The PDK used here is ASAP7 with modified .lib files: the timing, capacitance and power values were changed, while the .lef, .gds and wire RC files are unchanged. All results below are for the modified .lib, and differ from what the original PDK gives.

File: src/rtl/lcd_i2c_feeder.sv
// HD44780-over-PCF8574 byte feeder: runs the 4-bit power-up init, then turns host
// command/data bytes into EN-strobed backpack bytes for the I2C byte-write master.
module lcd_i2c_feeder #(
    parameter int unsigned POWERUP_WAIT = 2_000_000,
    parameter int unsigned LONG_WAIT    = 100_000,
    parameter int unsigned CMD_WAIT     = 2_500
) (
    input  logic       clk,
    input  logic       rst,
    input  logic       in_valid,
    output logic       in_ready,
    input  logic [7:0] in_data,
    input  logic       in_rs,
    input  logic       bl,
    output logic       out_valid,
    input  logic       out_ready,
    output logic [7:0] out_data,
    output logic       init_done
);

    typedef enum logic [2:0] {PWRUP, INIT_SEND, INIT_WAIT, IDLE, SEND, WAIT} state_t;

    typedef struct packed {
        logic [7:0] data;
        logic       nibble;
        logic       long_wait;
    } unit_t;

    localparam logic [20:0] PWRUP_LAST = 21'(POWERUP_WAIT - 1);
    localparam logic [20:0] LONG_LAST  = 21'(LONG_WAIT - 1);
    localparam logic [20:0] CMD_LAST   = 21'(CMD_WAIT - 1);
    localparam logic [2:0]  ROM_LAST   = 3'd7;

    // Nibble units carry their nibble in data[7:4] and stop after the high half.
    function automatic unit_t rom_entry(input logic [2:0] idx);
        unit_t u;
        case (idx)
            3'd0:    u = '{data: 8'h30, nibble: 1'b1, long_wait: 1'b1};
            3'd1:    u = '{data: 8'h30, nibble: 1'b1, long_wait: 1'b0};
            3'd2:    u = '{data: 8'h30, nibble: 1'b1, long_wait: 1'b0};
            3'd3:    u = '{data: 8'h20, nibble: 1'b1, long_wait: 1'b0};
            3'd4:    u = '{data: 8'h28, nibble: 1'b0, long_wait: 1'b0};
            3'd5:    u = '{data: 8'h0C, nibble: 1'b0, long_wait: 1'b0};
            3'd6:    u = '{data: 8'h01, nibble: 1'b0, long_wait: 1'b1};
            default: u = '{data: 8'h06, nibble: 1'b0, long_wait: 1'b0};
        endcase
        return u;
    endfunction

    // Backpack byte {D7..D4, BL, EN, RW, RS}; even sub-bytes raise EN, odd ones drop it.
    function automatic logic [7:0] sub_byte(input logic [7:0] data, input logic rs,
                                            input logic bl_en, input logic [1:0] idx);
        logic [3:0] nib;
        nib = idx[1] ? data[3:0] : data[7:4];
        return {nib, bl_en, ~idx[0], 1'b0, rs};
    endfunction

    state_t      state_q, state_d;
    logic [20:0] cnt_q, cnt_d;
    logic [2:0]  rom_idx_q, rom_idx_d;
    logic [1:0]  sub_q, sub_d;
    logic [1:0]  last_q, last_d;
    logic [7:0]  data_q, data_d;
    logic        rs_q, rs_d;
    logic        bl_q, bl_d;
    logic        long_q, long_d;
    logic        out_valid_q, out_valid_d;
    logic [7:0]  out_data_q, out_data_d;
    logic        in_ready_q, in_ready_d;
    logic        init_done_q, init_done_d;

    logic        load;
    logic        load_rs;
    unit_t       load_unit;

    always_comb begin
        // NOTE: every variable gets a default first so no path infers a latch.
        state_d     = state_q;
        cnt_d       = cnt_q;
        rom_idx_d   = rom_idx_q;
        sub_d       = sub_q;
        last_d      = last_q;
        data_d      = data_q;
        rs_d        = rs_q;
        bl_d        = bl_q;
        long_d      = long_q;
        out_valid_d = out_valid_q;
        out_data_d  = out_data_q;
        in_ready_d  = in_ready_q;
        init_done_d = init_done_q;
        load        = 1'b0;
        load_rs     = 1'b0;
        load_unit   = '0;

        case (state_q)
            PWRUP: begin
                if (cnt_q == PWRUP_LAST) begin
                    cnt_d     = '0;
                    rom_idx_d = 3'd0;
                    load      = 1'b1;
                    load_unit = rom_entry(3'd0);
                    state_d   = INIT_SEND;
                end else begin
                    cnt_d = cnt_q + 21'd1;
                end
            end
            INIT_SEND, SEND: begin
                if (out_valid_q && out_ready) begin
                    if (sub_q == last_q) begin
                        out_valid_d = 1'b0;
                        cnt_d       = long_q ? LONG_LAST : CMD_LAST;
                        state_d     = (state_q == SEND) ? WAIT : INIT_WAIT;
                    end else begin
                        sub_d      = sub_q + 2'd1;
                        out_data_d = sub_byte(data_q, rs_q, bl_q, sub_q + 2'd1);
                    end
                end
            end
            INIT_WAIT: begin
                if (cnt_q != '0) begin
                    cnt_d = cnt_q - 21'd1;
                end else if (rom_idx_q == ROM_LAST) begin
                    init_done_d = 1'b1;
                    in_ready_d  = 1'b1;
                    state_d     = IDLE;
                end else begin
                    rom_idx_d = rom_idx_q + 3'd1;
                    load      = 1'b1;
                    load_unit = rom_entry(rom_idx_q + 3'd1);
                    state_d   = INIT_SEND;
                end
            end
            IDLE: begin
                if (in_valid && in_ready_q) begin
                    in_ready_d = 1'b0;
                    load       = 1'b1;
                    load_rs    = in_rs;
                    load_unit  = '{data: in_data, nibble: 1'b0,
                                   long_wait: !in_rs && (in_data == 8'h01 || in_data == 8'h02)};
                    state_d    = SEND;
                end
            end
            WAIT: begin
                if (cnt_q != '0) begin
                    cnt_d = cnt_q - 21'd1;
                end else begin
                    in_ready_d = 1'b1;
                    state_d    = IDLE;
                end
            end
            default: state_d = PWRUP;
        endcase

        // Backlight is sampled here, at unit start, so idle bl changes stay off the bus.
        if (load) begin
            data_d      = load_unit.data;
            rs_d        = load_rs;
            bl_d        = bl;
            last_d      = load_unit.nibble ? 2'd1 : 2'd3;
            long_d      = load_unit.long_wait;
            sub_d       = 2'd0;
            out_valid_d = 1'b1;
            out_data_d  = sub_byte(load_unit.data, load_rs, bl, 2'd0);
        end
    end

    always_ff @(posedge clk) begin
        if (!rst) begin
            state_q     <= PWRUP;
            cnt_q       <= '0;
            rom_idx_q   <= '0;
            sub_q       <= '0;
            last_q      <= '0;
            data_q      <= '0;
            rs_q        <= 1'b0;
            bl_q        <= 1'b0;
            long_q      <= 1'b0;
            out_valid_q <= 1'b0;
            out_data_q  <= '0;
            in_ready_q  <= 1'b0;
            init_done_q <= 1'b0;
        end else begin
            state_q     <= state_d;
            cnt_q       <= cnt_d;
            rom_idx_q   <= rom_idx_d;
            sub_q       <= sub_d;
            last_q      <= last_d;
            data_q      <= data_d;
            rs_q        <= rs_d;
            bl_q        <= bl_d;
            long_q      <= long_d;
            out_valid_q <= out_valid_d;
            out_data_q  <= out_data_d;
            in_ready_q  <= in_ready_d;
            init_done_q <= init_done_d;
        end
    end

    assign out_valid = out_valid_q;
    assign out_data  = out_data_q;
    assign in_ready  = in_ready_q;
    assign init_done = init_done_q;

endmodule

File: config.mk
export PLATFORM = asap7
export DESIGN_NAME = lcd_i2c_feeder
export DESIGN_NICKNAME = d
export VERILOG_FILES = /design/src/rtl/lcd_i2c_feeder.sv
export SDC_FILE = /design/constraint.sdc
export NUM_CORES = 1
export LEC_CHECK = 0
export ABC_CLOCK_PERIOD_IN_PS = 940
export BUFFER_PORTS_ARGS = -buffer_cell BUFx2_ASAP7_75t_R
export CORE_MARGIN = 0.75
export CORE_UTILIZATION = 55
export CORNER = TC
export DETAILED_ROUTE_END_ITERATION = 8
export GPL_ROUTABILITY_DRIVEN = 0
export MAX_ROUTING_LAYER = M5
export PLACE_DENSITY = 0.75
export SETUP_SLACK_MARGIN = 20.0
export SLEW_MARGIN = 5
export SYNTH_ARGS = -nofsm -noshare
export SYNTH_HDL_FRONTEND = slang
export SYNTH_SLANG_ARGS = --single-unit
export TC_NLDM_LIB_FILES = /design/modified/asap7sc7p5t_AO_RVT_TT_nldm_211120.lib /design/modified/asap7sc7p5t_INVBUF_RVT_TT_nldm_220122.lib /design/modified/asap7sc7p5t_OA_RVT_TT_nldm_211120.lib /design/modified/asap7sc7p5t_SIMPLE_RVT_TT_nldm_211120.lib /design/modified/asap7sc7p5t_SEQ_RVT_TT_nldm_220123.lib
File: constraint.sdc
# times in ps, capacitances in fF
create_clock -name clk -period 940 [get_ports clk]
set_input_delay 94 -clock clk [delete_from_list [all_inputs] [get_ports clk]]
set_output_delay 94 -clock clk [all_outputs]
set_load 2 [all_outputs]
File: asap7_excerpts/config.mk
# From asap7/config.mk (excerpt)
# The design's config.mk overrides what is set with ?=.
export DONT_USE_CELLS          = *x1p*_ASAP7* *xp*_ASAP7*
export DONT_USE_CELLS          += SDF* ICG*
export IO_PLACER_H             ?= M4
export IO_PLACER_V             ?= M5
export MIN_ROUTING_LAYER       ?= M2
export MIN_CLK_ROUTING_LAYER   ?= M4
export MAX_ROUTING_LAYER       ?= M7
File: asap7_excerpts/tech.lef
# From asap7/lef/asap7_tech_1x_201209.lef (excerpt)
LAYER M1
  TYPE ROUTING ;
  DIRECTION VERTICAL ;
  PITCH 0.036 ;
  WIDTH 0.018 ;
END M1
LAYER M2
  TYPE ROUTING ;
  DIRECTION HORIZONTAL ;
  WIDTH 0.018 ;
  PITCH 0.045 0.036 ;
END M2
LAYER M3
  TYPE ROUTING ;
  DIRECTION VERTICAL ;
  PITCH 0.036 ;
  WIDTH 0.018 ;
END M3
LAYER M4
  TYPE ROUTING ;
  DIRECTION HORIZONTAL ;
  PITCH 0.048 ;
  WIDTH 0.024 ;
END M4
LAYER M5
  TYPE ROUTING ;
  DIRECTION VERTICAL ;
  PITCH 0.048 ;
  WIDTH 0.024 ;
END M5
LAYER M6
  TYPE ROUTING ;
  DIRECTION HORIZONTAL ;
  PITCH 0.064 ;
  WIDTH 0.032 ;
END M6
LAYER M7
  TYPE ROUTING ;
  DIRECTION VERTICAL ;
  PITCH 0.064 ;
  WIDTH 0.032 ;
  TYPE ROUTING ;
  DIRECTION VERTICAL ;
END M7
# From asap7/lef/asap7sc7p5t_28_R_1x_220121a.lef (excerpt)
SITE asap7sc7p5t
  CLASS CORE ;
  SIZE 0.054 BY 0.270 ;
END asap7sc7p5t
File: asap7_excerpts/setRC.tcl
# From asap7/setRC.tcl (excerpt)
# kohm/um and fF/um, for estimates until the routed wires are extracted.
set_layer_rc -layer M2 -resistance 4.62311E-02 -capacitance 1.84542E-01
set_layer_rc -layer M3 -resistance 3.63251E-02 -capacitance 1.53955E-01
set_layer_rc -layer M4 -resistance 2.03083E-02 -capacitance 1.89434E-01
set_layer_rc -layer M5 -resistance 1.93005E-02 -capacitance 1.71593E-01
set_layer_rc -layer M6 -resistance 1.18619E-02 -capacitance 1.76146E-01
set_layer_rc -layer M7 -resistance 1.25311E-02 -capacitance 1.47030E-01
set_wire_rc -signal -resistance 3.23151E-02 -capacitance 1.73323E-01
set_wire_rc -clock -resistance 5.13971E-02 -capacitance 1.44549E-01
File: asap7_excerpts/modified/cells.lib
/* Modified .lib (not the original ASAP7 values) */
/* An excerpt, not the whole library; the values are the modified ones that the flow read. It holds,
   for a selection of cell families, the type with the most instances after synthesis of the first
   run. It also covers part of the worst setup path after synthesis of the first run. Some of that
   path's arcs have their delay table, with only the index points near the path's slews and loads.
   Of an arc's conditions, only those that set its delay on the path are kept. Further tables are
   examples, with their first few index points only. Units and nominal conditions, the same in each
   file, are given once. Other cells, attributes and tables are omitted. */
/* /design/modified/asap7sc7p5t_AO_RVT_TT_nldm_211120.lib (modified) */
library (asap7sc7p5t_AO_RVT_TT_nldm_211120) {
  delay_model : table_lookup;
  capacitive_load_unit (1,ff);
  leakage_power_unit : "1pW";
  time_unit : "1ps";
  voltage_unit : "1V";
  input_threshold_pct_fall : 50;
  input_threshold_pct_rise : 50;
  nom_voltage : 0.7;
  output_threshold_pct_fall : 50;
  output_threshold_pct_rise : 50;
  slew_lower_threshold_pct_fall : 10;
  slew_lower_threshold_pct_rise : 10;
  slew_upper_threshold_pct_fall : 90;
  slew_upper_threshold_pct_rise : 90;
  lu_table_template (delay_template_7x7_x1) {
    variable_1 : input_net_transition;
    variable_2 : total_output_net_capacitance;
  }
  power_lut_template (power_template_7x7_x1) {
    variable_1 : input_transition_time;
    variable_2 : total_output_net_capacitance;
  }
  cell (AO21x1_ASAP7_75t_R) {
    area : 0.08748;
    leakage_power () {
      value : 66.7332;
    }
    pin (Y) {
      direction : output;
      function : "(A1 * A2) + (B)";
      internal_power () {
        related_pin : "B";
        when : "(!A1 * !A2)";
        rise_power (power_template_7x7_x1) {
          index_1 ("5, 10");
          index_2 ("0.72, 1.44");
          values ( \
            "0.117244, 0.121946", \
            "0.112418, 0.116855" \
          );
        }
      }
    }
    pin (A1) {
      direction : input;
      capacitance : 0.583826;
    }
    pin (A2) {
      direction : input;
      capacitance : 0.598521;
    }
    pin (B) {
      direction : input;
      capacitance : 0.599274;
    }
  }
  cell (AO221x1_ASAP7_75t_R) {
    area : 0.1458;
    pin (Y) {
      direction : output;
      function : "(A1 * A2) + (B1 * B2) + (C)";
      timing () {
        related_pin : "B1";
        timing_sense : positive_unate;
        timing_type : combinational;
        when : "(A1 * !A2 * B2 * !C)";
        cell_fall (delay_template_7x7_x1) {
          index_1 ("10, 20, 40");
          index_2 ("0.72, 1.44");
          values ( \
            "27.8575, 31.4032", \
            "30.4954, 34.0371", \
            "36.2283, 39.825" \
          );
        }
      }
    }
    pin (A1) {
      direction : input;
      capacitance : 0.495506;
    }
    pin (A2) {
      direction : input;
      capacitance : 0.459486;
    }
    pin (B1) {
      direction : input;
      capacitance : 0.543728;
    }
    pin (B2) {
      direction : input;
      capacitance : 0.509202;
    }
    pin (C) {
      direction : input;
      capacitance : 0.505741;
    }
  }
}
/* /design/modified/asap7sc7p5t_INVBUF_RVT_TT_nldm_220122.lib (modified) */
library (asap7sc7p5t_INVBUF_RVT_TT_nldm_211120) {
  lu_table_template (delay_template_7x7_x1) {
    variable_1 : input_net_transition;
    variable_2 : total_output_net_capacitance;
  }
  power_lut_template (power_template_7x7_x1) {
    variable_1 : input_transition_time;
    variable_2 : total_output_net_capacitance;
  }
  cell (BUFx2_ASAP7_75t_R) {
    area : 0.0729;
    leakage_power () {
      value : 122.783;
    }
    pin (Y) {
      direction : output;
      function : "A";
      internal_power () {
        related_pin : "A";
        rise_power (power_template_7x7_x1) {
          index_1 ("5, 10");
          index_2 ("1.44, 2.88");
          values ( \
            "0.19291, 0.202135", \
            "0.188864, 0.197324" \
          );
        }
      }
    }
    pin (A) {
      direction : input;
      capacitance : 0.390024;
    }
  }
  cell (BUFx3_ASAP7_75t_R) {
    area : 0.08748;
    pin (Y) {
      direction : output;
      function : "A";
      timing () {
        related_pin : "A";
        timing_sense : positive_unate;
        timing_type : combinational;
        cell_fall (delay_template_7x7_x1) {
          index_1 ("10, 20");
          index_2 ("1.44, 2.88, 5.76, 11.52");
          values ( \
            "16.3163, 18.3041, 21.648, 27.5866", \
            "19.6, 21.5704, 24.8958, 30.6837" \
          );
        }
      }
    }
    pin (A) {
      direction : input;
      capacitance : 0.459601;
    }
  }
  cell (INVx1_ASAP7_75t_R) {
    area : 0.04374;
    leakage_power () {
      value : 31.7185;
    }
    pin (Y) {
      direction : output;
      function : "!A";
      timing () {
        related_pin : "A";
        timing_sense : negative_unate;
        timing_type : combinational;
        cell_rise (delay_template_7x7_x1) {
          index_1 ("5, 10");
          index_2 ("0.72, 1.44, 2.88");
          values ( \
            "10.4298, 14.8603, 23.519", \
            "13.136, 17.54, 26.1425" \
          );
        }
      }
    }
    pin (A) {
      direction : input;
      capacitance : 0.60133;
    }
  }
}
/* /design/modified/asap7sc7p5t_OA_RVT_TT_nldm_211120.lib (modified) */
library (asap7sc7p5t_OA_RVT_TT_nldm_211120) {
  lu_table_template (delay_template_7x7_x1) {
    variable_1 : input_net_transition;
    variable_2 : total_output_net_capacitance;
  }
  cell (OA211x2_ASAP7_75t_R) {
    area : 0.11664;
    leakage_power () {
      value : 109.328;
    }
    pin (Y) {
      direction : output;
      function : "(A1 * B * C) + (A2 * B * C)";
      timing () {
        related_pin : "A1";
        timing_sense : positive_unate;
        timing_type : combinational;
        cell_rise (delay_template_7x7_x1) {
          index_1 ("5, 10, 20");
          index_2 ("1.44, 2.88");
          values ( \
            "22.6628, 26.2695", \
            "23.8766, 27.4878", \
            "26.5429, 30.1411" \
          );
        }
      }
    }
    pin (A1) {
      direction : input;
      capacitance : 0.37095;
    }
    pin (A2) {
      direction : input;
      capacitance : 0.39285;
    }
    pin (B) {
      direction : input;
      capacitance : 0.299297;
    }
    pin (C) {
      direction : input;
      capacitance : 0.307385;
    }
  }
}
/* /design/modified/asap7sc7p5t_SIMPLE_RVT_TT_nldm_211120.lib (modified) */
library (asap7sc7p5t_SIMPLE_RVT_TT_nldm_211120) {
  lu_table_template (delay_template_7x7_x1) {
    variable_1 : input_net_transition;
    variable_2 : total_output_net_capacitance;
  }
  cell (AND3x1_ASAP7_75t_R) {
    area : 0.08748;
    leakage_power () {
      value : 72.5472;
    }
    pin (Y) {
      direction : output;
      function : "(A * B * C)";
    }
    pin (A) {
      direction : input;
      capacitance : 0.607448;
    }
    pin (B) {
      direction : input;
      capacitance : 0.569605;
    }
    pin (C) {
      direction : input;
      capacitance : 0.568859;
    }
  }
  cell (AND3x2_ASAP7_75t_R) {
    area : 0.10206;
    pin (Y) {
      direction : output;
      function : "(A * B * C)";
      timing () {
        related_pin : "B";
        timing_sense : positive_unate;
        timing_type : combinational;
        cell_fall (delay_template_7x7_x1) {
          index_1 ("5, 10, 20");
          index_2 ("1.44, 2.88");
          values ( \
            "18.1422, 21.2842", \
            "20.1663, 23.1925", \
            "24.0005, 27.1171" \
          );
        }
      }
    }
    pin (A) {
      direction : input;
      capacitance : 0.608172;
    }
    pin (B) {
      direction : input;
      capacitance : 0.567329;
    }
    pin (C) {
      direction : input;
      capacitance : 0.601637;
    }
  }
  cell (NAND2x1_ASAP7_75t_R) {
    area : 0.08748;
    leakage_power () {
      value : 59.3031;
    }
    pin (Y) {
      direction : output;
      function : "(!A) + (!B)";
      timing () {
        related_pin : "A";
        timing_sense : negative_unate;
        timing_type : combinational;
        cell_rise (delay_template_7x7_x1) {
          index_1 ("5, 10, 20");
          index_2 ("0.72, 1.44");
          values ( \
            "15.0468, 19.3449", \
            "17.5341, 21.9733", \
            "22.8385, 27.194" \
          );
        }
      }
    }
    pin (A) {
      direction : input;
      capacitance : 0.81195;
    }
    pin (B) {
      direction : input;
      capacitance : 0.812071;
    }
  }
  cell (NOR2x1_ASAP7_75t_R) {
    area : 0.08748;
    leakage_power () {
      value : 39.3901;
    }
    pin (Y) {
      direction : output;
      function : "(!A * !B)";
      timing () {
        related_pin : "A";
        timing_sense : negative_unate;
        timing_type : combinational;
        cell_rise (delay_template_7x7_x1) {
          index_1 ("5, 10, 20");
          index_2 ("0.72, 1.44, 2.88");
          values ( \
            "10.6356, 13.8507, 20.1845", \
            "12.3586, 15.5991, 21.9659", \
            "15.0944, 18.7002, 25.1011" \
          );
        }
      }
    }
    pin (A) {
      direction : input;
      capacitance : 1.07146;
    }
    pin (B) {
      direction : input;
      capacitance : 1.08838;
    }
  }
  cell (OR3x1_ASAP7_75t_R) {
    area : 0.08748;
    leakage_power () {
      value : 48.4054;
    }
    pin (Y) {
      direction : output;
      function : "(A) + (B) + (C)";
    }
    pin (A) {
      direction : input;
      capacitance : 0.496868;
    }
    pin (B) {
      direction : input;
      capacitance : 0.464572;
    }
    pin (C) {
      direction : input;
      capacitance : 0.464812;
    }
  }
  cell (OR5x1_ASAP7_75t_R) {
    area : 0.11664;
    pin (Y) {
      direction : output;
      function : "(A) + (B) + (C) + (D) + (E)";
      timing () {
        related_pin : "D";
        timing_sense : positive_unate;
        timing_type : combinational;
        cell_fall (delay_template_7x7_x1) {
          index_1 ("20, 40");
          index_2 ("0.72, 1.44, 2.88");
          values ( \
            "55.5023, 60.7522, 69.1957", \
            "59.6195, 64.8847, 73.3034" \
          );
        }
      }
    }
    pin (A) {
      direction : input;
      capacitance : 0.433995;
    }
    pin (B) {
      direction : input;
      capacitance : 0.39452;
    }
    pin (C) {
      direction : input;
      capacitance : 0.393125;
    }
    pin (D) {
      direction : input;
      capacitance : 0.393654;
    }
    pin (E) {
      direction : input;
      capacitance : 0.424993;
    }
  }
  cell (TIELOx1_ASAP7_75t_R) {
    area : 0.04374;
    leakage_power () {
      value : 1.30792;
    }
    pin (L) {
      direction : output;
      function : "0";
    }
  }
  cell (XNOR2x2_ASAP7_75t_R) {
    area : 0.16038;
    leakage_power () {
      value : 231.806;
    }
    pin (Y) {
      direction : output;
      function : "(A * B) + (!A * !B)";
      timing () {
        related_pin : "A";
        timing_sense : positive_unate;
        timing_type : combinational;
        when : "B";
        cell_rise (delay_template_7x7_x1) {
          index_1 ("5, 10");
          index_2 ("1.44, 2.88");
          values ( \
            "20.78, 24.287", \
            "21.8756, 25.3821" \
          );
        }
      }
    }
    pin (A) {
      direction : input;
      capacitance : 0.787851;
    }
    pin (B) {
      direction : input;
      capacitance : 0.761682;
    }
  }
}
/* /design/modified/asap7sc7p5t_SEQ_RVT_TT_nldm_220123.lib (modified) */
library (asap7sc7p5t_SEQ_RVT_TT_nldm_220123) {
  lu_table_template (delay_template_7x7) {
    variable_1 : input_net_transition;
    variable_2 : total_output_net_capacitance;
  }
  power_lut_template (passive_power_template_7x1) {
    variable_1 : input_transition_time;
  }
  cell (DFFHQNx1_ASAP7_75t_R) {
    area : 0.2916;
    leakage_power () {
      value : 112.571;
    }
    pin (QN) {
      direction : output;
      function : "IQN";
      timing () {
        related_pin : "CLK";
        timing_sense : non_unate;
        timing_type : rising_edge;
        cell_fall (delay_template_7x7) {
          index_1 ("5, 10");
          index_2 ("2.88, 5.76, 11.52");
          values ( \
            "49.5137, 59.9518, 77.2824", \
            "50.9738, 61.4122, 78.7385" \
          );
        }
      }
    }
    pin (CLK) {
      direction : input;
      capacitance : 0.370294;
      internal_power () {
        when : "(!D * !QN)";
        fall_power (passive_power_template_7x1) {
          index_1 ("5, 10");
          values ( \
            "0.539407, 0.536181" \
          );
        }
      }
    }
    pin (D) {
      direction : input;
      capacitance : 0.435881;
    }
    ff (IQN,IQNN) {
      clocked_on : "CLK";
      next_state : "!D";
    }
  }
}
Results with the modified .lib:
; Cells and area after synthesis of the first run, for the excerpt's cell types
[synth_cells_by_type]
columns = cell_type, count, area_um2
row1 = BUFx2, 77, 5.613
row2 = DFFHQNx1, 52, 15.163
row3 = INVx1, 43, 1.881
row4 = AO21x1, 41, 3.587
row5 = OA211x2, 29, 3.383
row6 = NAND2x1, 29, 2.537
row7 = AND3x1, 25, 2.187
row8 = OR3x1, 18, 1.575
row9 = NOR2x1, 14, 1.225
row10 = XNOR2x2, 12, 1.925
row11 = AO221x1, 8, 1.166
row12 = BUFx3, 6, 0.525
row13 = OR5x1, 5, 0.583
row14 = AND3x2, 1, 0.102
row15 = TIELOx1, 1, 0.044
row16 = other types (22), 151, 17.263
row17 = all cells, 512, 58.757

; Worst setup path after synthesis of the first run, arc by arc
; No wires, ideal clock.
[synth_launch]
kind = reg-to-reg
launch_clk_at_ps = 0.0
[synth_arcs]
columns = cell_type, arc, edges, input_transition_ps, output_load_fF, arc_delay_ps
row1 = DFFHQNx1, CLK->QN, rise->fall, 0.0, 3.51, 50.3
row2 = OR5x1, D->Y, fall->fall, 32.7, 0.46, 56.2
row3 = BUFx3, A->Y, fall->fall, 16.5, 4.82, 22.7
row4 = OR5x1, C->Y, fall->fall, 13.8, 2.76, 65.1
row5 = OR3x1, C->Y, fall->fall, 35.6, 1.28, 42.8
row6 = OR4x1, D->Y, fall->fall, 18.6, 0.54, 44.4
row7 = AO221x1, B1->Y, fall->fall, 14.9, 0.56, 28.3
row8 = AND3x2, B->Y, fall->fall, 11.0, 0.43, 18.4
[synth_capture]
t_arrival_ps = 328.2
t_required_ps = 935.7
setup_slack_ps = 607.5

Results with the modified .lib:
==> flow_summary.toml, run 1 <==
[run_status]
outcome = "finished clean"

[sta]
finalHoldViolCount = 0
hold_ws_ps = 48.3
period_needed_ps = 481
worst_slew_pin_slew_ps = 198
finalClockSkew_ps = 5.08
finalSetupViolCount = 0
finalMaxSlewViolations = 0
post-route-period-util_pct = 51.2
fmax_mhz = 2080
setup_tns_ps = 0
rsz0062_at_grt = "no"
relSlewSlack_pct = 38.2

[floorplan]
die_area_um2 = 140
rows = 38
coreArea_um2 = 106
die_w_um = 11.8
start_util_pct = 55.5
die_y_um = 11.8
pin_count = 25

[power]
power_frac_seq_pct = 39.6
ir_drop_mv = 1.39
p_leak_nw = 35.3
p_comb_share_pct = 43.2
power.density_mw_per_mm2 = 3950
switching_share_pct = 39.1
p_int_uw = 138
clkPwrFrac_pct = 17.2
power_switching_uw = 88.9

[clock_network]
numCtsBuffers = 5
root_buffer = "BUFx2"
clk_pin_slew_ps = 39
cts.path.max_buffers = 2
clock_latency_ps = 49
cts_max_level = 2
cts_tree = "built"
cts_hold_buffers = 0
cts_resized = 0
cts_setup_buffers = 0
cts_sinks = 52

[routing]
viasPerCell = 8.09
wl_m2_um = 433
avgRoutedWirePerCell_um = 2.10
num_vias = 4335
wl_m4_um = 119
routed_wl_um = 1130
dr.pass1.iters = 5
wl_m3_um = 558
drc = 0
first_iter_violations = 174
detail-route-antenna-nets = 0

[grt]
grt_pass1_wl_um = 1830
first_global_vias = 3920
grt_use_total_pct = 13.0
grt_overflow_total = 0
grt_max_degree = 50

[place]
io_buffers = 23
dp.cells = 528
dp_hpwl_um = 771

[worst_hold_path]
hold_path_depth = 1
hold_path_class = "reg -> reg"
hold_end = "last_q[0]"
worstHoldStart = "last_q[0]"

[synthesis]
ys_ff_latch = 52
ys_seq_area_share_pct = 25.8
synth_async_sr_flop_share_pct = 0
synthesis.instances = 512
synthesis.nets = 526
ys_types = 37
yosysWarnings = 1
yosys_most_used_dff = "DFFHQNx1"
syn_area_um2 = 58.8
syn_area_per_cell_um2 = 0.115

[setup_path]
rr_worst_depth = 6
start_kind = "flip-flop"
ff2ff_setup_slack_ps = 459
endpoint_kind = "flip-flop"
critPathRequiredTime_ps = 988
path_class = "reg -> reg"
cp.arrival_ps = 529
rr_startpoint = "cnt_q[1]"
worstReg2RegEnd = "long_q"
crit_fanout = 20
startpoint = "cnt_q[1]"

[final_layout]
final_nets = 473
drive_gt1_share_pct = 29.8
n_antenna_cell = 0
area_growth_pct = -2.11
stdcell_count = 536

[flow_run]
maxCapViolations = 0
==> placed cells by master (no fill, tap or decap), types with 2 or more instances in the layout <==
cell / n
AND2x2: 22
OAI22x1: 2
AND4x1: 17
AO32x1: 11
OAI21x1: 12
OA21x2: 24
AND5x1: 8
AO22x1: 6
NAND3x1: 3
XOR2x2: 3
AO31x2: 2
NOR2x1: 14
XNOR2x2: 12
OR2x2: 8
AO221x1: 8
AO21x1: 41
NOR3x1: 3
AND3x1: 25
OR3x1: 18
INVx1: 43
DFFHQNx1: 52
BUFx2: 28
NAND2x1: 29
OA211x2: 29
OR4x1: 13
AOI21x1: 10
OR5x1: 5
==> synth_stat cells, types with 10 or more instances <==
cell / n / area [µm²]
AO32x1: 11 / 1.28
AND3x1: 25 / 2.19
XNOR2x2: 12 / 1.92
AO21x1: 41 / 3.59
OAI21x1: 12 / 1.40
OA211x2: 29 / 3.38
AOI21x1: 10 / 1.17
DFFHQNx1: 52 / 15.2
INVx1: 43 / 1.88
NOR2x1: 14 / 1.22
AND4x1: 17 / 1.74
OR4x1: 13 / 1.33
OR3x1: 18 / 1.57
BUFx2: 77 / 5.61
NAND2x1: 29 / 2.54
OA21x2: 24 / 2.45
AND2x2: 22 / 1.92
==> cell families (layout without fill, tap and decap cells) <==
| family | after synthesis | after routing | synth area share [%] |
|---|---|---|---|
| other | 1 | 1 | 0.0744 |
| AOI/OAI and AO/OA | 151 | 151 | 29.3 |
| and+or+nand+nor | 167 | 167 | 27.1 |
| DFF | 52 | 52 | 25.8 |
| buffers and inverters | 126 | 74 | 13.6 |
| xor gates and xnor gates | 15 | 15 | 4.09 |
==> final cells by class <==
type | instances | area (µm²)
Clock buffer | 6 | 0.802
Tie cell | 1 | 0.0437
Timing Repair Buffer | 23 | 1.68
Fill cell | 561 | 48.3
Multi-Input combinational cell | 333 | 35.5
Sequential cell | 52 | 15.2
Clock inverter | 2 | 0.204
Inverter | 43 | 1.88
Tap cell | 76 | 2.22
==> worst max-delay path by stage <==
stage,to,slack (ps),cells past startpoint
2_1_floorplan,cnt_q[18],608,7
3_3_place_gp,long_q,477,6
3_5_place_dp,long_q,466,6
4_1_cts,long_q,462,6
5_1_grt,long_q,442,6
6_report,long_q,459,6
==> routing by layer <==
layer	vias to the layer above	GRT usage [%]	share of wire, %
M7	-	-	0
M6	0	-	0
M5	0	1.36	1.6
M4	38	2.12	11
M3	306	20.4	49
M2	2301	24.2	38
M1	1690	-	-
==> registers in the layout, indices dropped and copies added, names as in the netlist, 2 cells and up <==
signal	cells
last_q	2
data_q	8
sub_q	2
state_q	3
cnt_q	21
rom_idx_q	3
out_data	7
==> worst max-delay path, cell delays in order, from the launching register on <==
cell,delay [ps]
DFFHQNx1,80
AND5x1,88
AND5x1,93
AND3x1,50
NOR3x1,73
OR3x1,58
OA211x2,31
==> power groups by stage <==
| stage | clock network, mW | registers [mW] | logic (mW) |
|---|---|---|---|
| 2_1_floorplan | 0 | 0.0791 | 0.113 |
| 3_3_place_gp | 0 | 0.0923 | 0.0954 |
| 3_5_place_dp | 0 | 0.0925 | 0.0966 |
| 4_1_cts | 0.0398 | 0.0896 | 0.0970 |
| 5_1_grt | 0.0417 | 0.0909 | 0.103 |
| 6_report | 0.0392 | 0.0900 | 0.0982 |
==> stage by stage <==
stage	setup WS (ps)	util [%]	power, mW	area [µm²]
floorplan	608	-	0.192	58.8
global placement	477	53.4	0.188	56.5
detailed placement	466	53.4	0.189	56.5
CTS	462	54.4	0.226	57.5
global route	442	54.4	0.235	57.5
finish	459	54.4	0.227	57.5
(Power assumes the default switching activity.)
==> run 2: changes to the inputs <==
- ABC_CLOCK_PERIOD_IN_PS: 940 -> 424
- PLACE_DENSITY: 0.75 -> 0.78
- clock period: 940 -> 424 ps (I/O delays scaled with it)
Results with the modified .lib:
==> run 2 against run 1 <==
Net effect: routed wire length increased by 5.0%; flip-flop and latch count unchanged; global-route usage increased by 0.49 points; utilization increased by 1.8 points; register-to-register slack got worse by 410 ps; sequential power increased by 110%; first-iteration DRC count decreased by 6.9%; die area unchanged; via count increased by 5.8%; setup slack got worse by 410 ps; largest power group unchanged; highest routed layer unchanged.
==> flow_summary.toml, run 2 (synthesis gave the netlist of run 1 again) <==
[routing]
wl_m4_um = 113
first_iter_violations = 162
routed_wl_um = 1180
drc = 0
dr.pass1.iters = 4
viasPerCell = 8.22
detail-route-antenna-nets = 0
wl_m2_um = 470
avgRoutedWirePerCell_um = 2.12
wl_m3_um = 575
num_vias = 4585

[final_layout]
largest_reg_flops = 21
stdcell_count = 558
area_growth_pct = 1.17
regMostFlops = "cnt_q"
final_nets = 495
drive_gt1_share_pct = 33.0
final_common_cell = "DFFHQNx1"
n_antenna_cell = 0
layout_common_cells = "DFFHQNx1, INVx1, AO21x1, OA211x2, NAND2x1"

[clock_network]
cts_hold_buffers = 0
cts_setup_buffers = 0
cts_max_level = 2
clk_pin_slew_ps = 42
cts_resized = 0
cts_sinks = 52
cts_tree = "built"
cts.path.max_buffers = 2
root_buffer = "BUFx2"
numCtsBuffers = 5
clock_latency_ps = 50

[sta]
rsz0062_at_grt = "no"
fmax_mhz = 2650
finalMaxSlewViolations = 0
worst_slew_pin_slew_ps = 143
post-route-period-util_pct = 89.0
period_needed_ps = 378
setup_tns_ps = 0
relSlewSlack_pct = 55.3
finalSetupViolCount = 0
finalClockSkew_ps = 5.46
finalHoldViolCount = 0

[place]
io_buffers = 23
dp_hpwl_um = 839
dp.cells = 550

[setup_path]
ff2ff_setup_slack_ps = 46
cp.arrival_ps = 427
endpoint_kind = "flip-flop"
start_kind = "flip-flop"
critPathRequiredTime_ps = 473
path_class = "reg -> reg"
crit_fanout = 19

[power]
p_leak_nw = 38.7
ir_drop_mv = 3.44
power.density_mw_per_mm2 = 8920

[floorplan]
rows = 38
die_y_um = 11.8
pin_count = 25
start_util_pct = 55.5
die_area_um2 = 140
coreArea_um2 = 106
die_w_um = 11.8

[flow_run]
maxCapViolations = 0

[grt]
grt_overflow_total = 0
grt_pass1_wl_um = 1880
grt_use_total_pct = 13.4
first_global_vias = 3993
grt_max_degree = 50

[run_status]
outcome = "finished clean"

[worst_hold_path]
hold_path_class = "in -> reg"
-- run 2: worst paths after layout --
| check | start | end | cells past startpoint |
|---|---|---|---|
| hold reg to reg | last_q[0] | last_q[0] | 1 |
| hold / removal | bl | bl_q | 3 |
| setup reg to reg | cnt_q[17] | long_q | 6 |
| setup / recovery | cnt_q[17] | long_q | 6 |
-- run 2: per-layer routing --
metal	vias to the layer above	part of all wire, %	track usage (%)
M2	2514	40	25.5
M6	0	0	-
M5	0	2.0	1.87
M7	-	0	-
M4	31	9.5	1.98
M3	306	49	20.7
M1	1734	-	-
-- run 2: layout make-up --
| type | count | area (µm²) |
|---|---|---|
| Fill cell | 551 | 46.4 |
| Tap cell | 76 | 2.22 |
| Clock inverter | 2 | 0.204 |
| Sequential cell | 52 | 15.2 |
| Multi-Input combinational cell | 333 | 35.5 |
| Inverter | 43 | 1.88 |
| Tie cell | 1 | 0.0437 |
| Clock buffer | 6 | 0.802 |
| Timing Repair Buffer | 45 | 3.60 |
-- run 2: report_power, final --
group          switching (mW)  leakage [nW]  internal [mW]
clock network          0.0450          1.11         0.0430
registers              0.0234          5.61          0.162
logic                   0.136          32.0          0.121
-- run 2: per-stage QoR --
stage | hold WS (ps) | power, mW | utilization (%) | area, µm² | setup slack (ps)
floorplan | 46.4 | 0.425 | - | 58.8 | 91.5
global placement | 50.1 | 0.439 | 55.2 | 58.4 | 62.5
detailed placement | 50.1 | 0.443 | 55.2 | 58.4 | 55.0
CTS | 26.3 | 0.526 | 56.2 | 59.4 | 51.4
global route | 23.4 | 0.548 | 56.2 | 59.4 | 40.1
finish | 26.2 | 0.530 | 56.2 | 59.4 | 46.4
-- run 2: critical path: stages, from the launching register on --
cell      delay, ps
DFFHQNx1         61
INVx1            46
AND5x1           59
AND4x2           55
NOR3x1           69
OR3x1            55
OA211x2          31
==> run 3: changes to the inputs <==
- CTS_BUF_LIST: default -> BUFx16f_ASAP7_75t_R
- RECOVER_POWER: default -> 25
Results with the modified .lib:
==> run 3 against run 2 <==
Net effect: non-clock buffer count did not move; cell count did not move; total power rose by 12%; register-to-register slack barely moved; via count rose by 0.46%; fmax rose by 0.15%; sequential power rose by 2%; utilization rose by 0.79 points; clock skew fell by 2.3 ps; cell area rose by 1.4%; first-iteration DRC count rose by 0.62%; largest cell class unchanged; highest routed layer unchanged.
==> flow_summary.toml, run 3 (synthesis gave the netlist of run 1 again) <==
[setup_path]
rr_worst_depth = 6
endpoint_kind = "flip-flop"
crit_fanout = 19
path_class = "reg -> reg"
start_kind = "flip-flop"
critPathRequiredTime_ps = 454
startpoint = "cnt_q[17]"
worstReg2RegEnd = "long_q"
rr_startpoint = "cnt_q[17]"
crit_end = "long_q"
slowest_delay_ps = 69
cp.arrival_ps = 407
ff2ff_setup_slack_ps = 47
path_cells = "INVx1 -> AND5x1 -> AND4x2 -> NOR3x1 -> OR3x1 -> OA211x2"
crit_path_top_delay_cell = "NOR3x1"

[power]
finalPower_uw = 591
p_leak_nw = 39.9
power.density_mw_per_mm2 = 9810
ir_drop_mv = 4.99

[sta]
finalClockSkew_ps = 3.14
relSlewSlack_pct = 55.3
hold_ws_ps = 49.2
worst_slew_pin_slew_ps = 143
finalMaxSlewViolations = 0
rsz0062_at_grt = "no"
finalHoldViolCount = 0
period_needed_ps = 377
post-route-period-util_pct = 88.9
finalSetupViolCount = 0
setup_tns_ps = 0
setup_ws_ps = 47.0
fmax_mhz = 2650

[routing]
num_vias = 4606
detail-route-antenna-nets = 0
routed_wl_um = 1190
drc = 0
dr.pass1.iters = 4
avgRoutedWirePerCell_um = 2.13
viasPerCell = 8.25
first_iter_violations = 163

[clock_network]
root_buffer = "BUFx16f"
cts.path.max_buffers = 2
cts_resized = 0
cts_tree = "built"
cts_hold_buffers = 0
cts_setup_buffers = 0
cts_sinks = 52
clk_pin_slew_ps = 12
clock_latency_ps = 36
cts_max_level = 2
numCtsBuffers = 5

[final_layout]
largest_reg_flops = 21
final_common_cell = "DFFHQNx1"
layout_common_cells = "DFFHQNx1, INVx1, AO21x1, OA211x2, NAND2x1"
n_antenna_cell = 0
area_growth_pct = 2.58
drive_gt1_share_pct = 33.0
regMostFlops = "cnt_q"
final_core_util_pct = 57.0
stdcell_count = 558
fin_area_um2 = 60.3
final_nets = 495

[grt]
grt_use_total_pct = 13.6
first_global_vias = 4008
grt_overflow_total = 0
grt_pass1_wl_um = 1900
grt_max_degree = 50

[place]
dp_hpwl_um = 839
dp_slack_ps = 55.0
io_buffers = 23
dp.cells = 550
place_area_um2 = 58.4

[worst_hold_path]
hold_path_depth = 3
hold_path_class = "in -> reg"

[floorplan]
pin_count = 25
die_y_um = 11.8
die_area_um2 = 140
coreArea_um2 = 106
rows = 38
die_w_um = 11.8
start_util_pct = 55.5

[flow_run]
maxCapViolations = 0

[run_status]
outcome = "finished clean"
[run 3: changes by cell type in the layout (fill, tap and decap cells not counted)]
cell and delta:
BUFx16f +5, BUFx3 -3, BUFx2 -2, BUFx24 -1
INVx3 +1
[run 3: routing by layer]
| layer | vias to the layer above | global-route usage [%] | wire length (µm) |
|---|---|---|---|
| M7 | - | - | 0 |
| M6 | 0 | - | 0 |
| M5 | 0 | 1.48 | 23 |
| M4 | 34 | 1.75 | 127 |
| M3 | 368 | 21.3 | 582 |
| M2 | 2470 | 26.0 | 457 |
| M1 | 1734 | - | - |
[run 3: critical path, delay by kind of cell (launching register included)]
family	cells	cell delay, ps
DFF	1	54
buffers and inverters	1	46
and+or+nand+nor	4	239
AOI/OAI and AO/OA	1	31
[run 3: worst min-delay path by stage]
stage	from	end	slack [ps]
3_5_place_dp	last_q[0]	last_q[0]	50
3_3_place_gp	last_q[0]	last_q[0]	50
5_1_grt	bl	bl_q	49
2_1_floorplan	last_q[0]	last_q[0]	46
4_1_cts	bl	bl_q	50
6_report	bl	bl_q	49
[run 3: cell type report]
type | instances | area (µm²)
well taps | 76 | 2.22
clock buffers | 5 | 1.60
flip-flops and latches | 52 | 15.2
fillers | 552 | 45.5
inverters | 43 | 1.88
tie cells | 1 | 0.0437
multi-input cells | 333 | 35.5
repair buffers | 45 | 3.56
clock inverters | 3 | 0.277
[run 3: power breakdown]
group	internal, mW	leakage [nW]	total (mW)	switching [mW]
registers	0.165	5.61	0.189	0.0235
clock network	0.0954	2.51	0.147	0.0513
logic	0.119	31.8	0.256	0.136
total	0.380	39.9	0.591	0.211
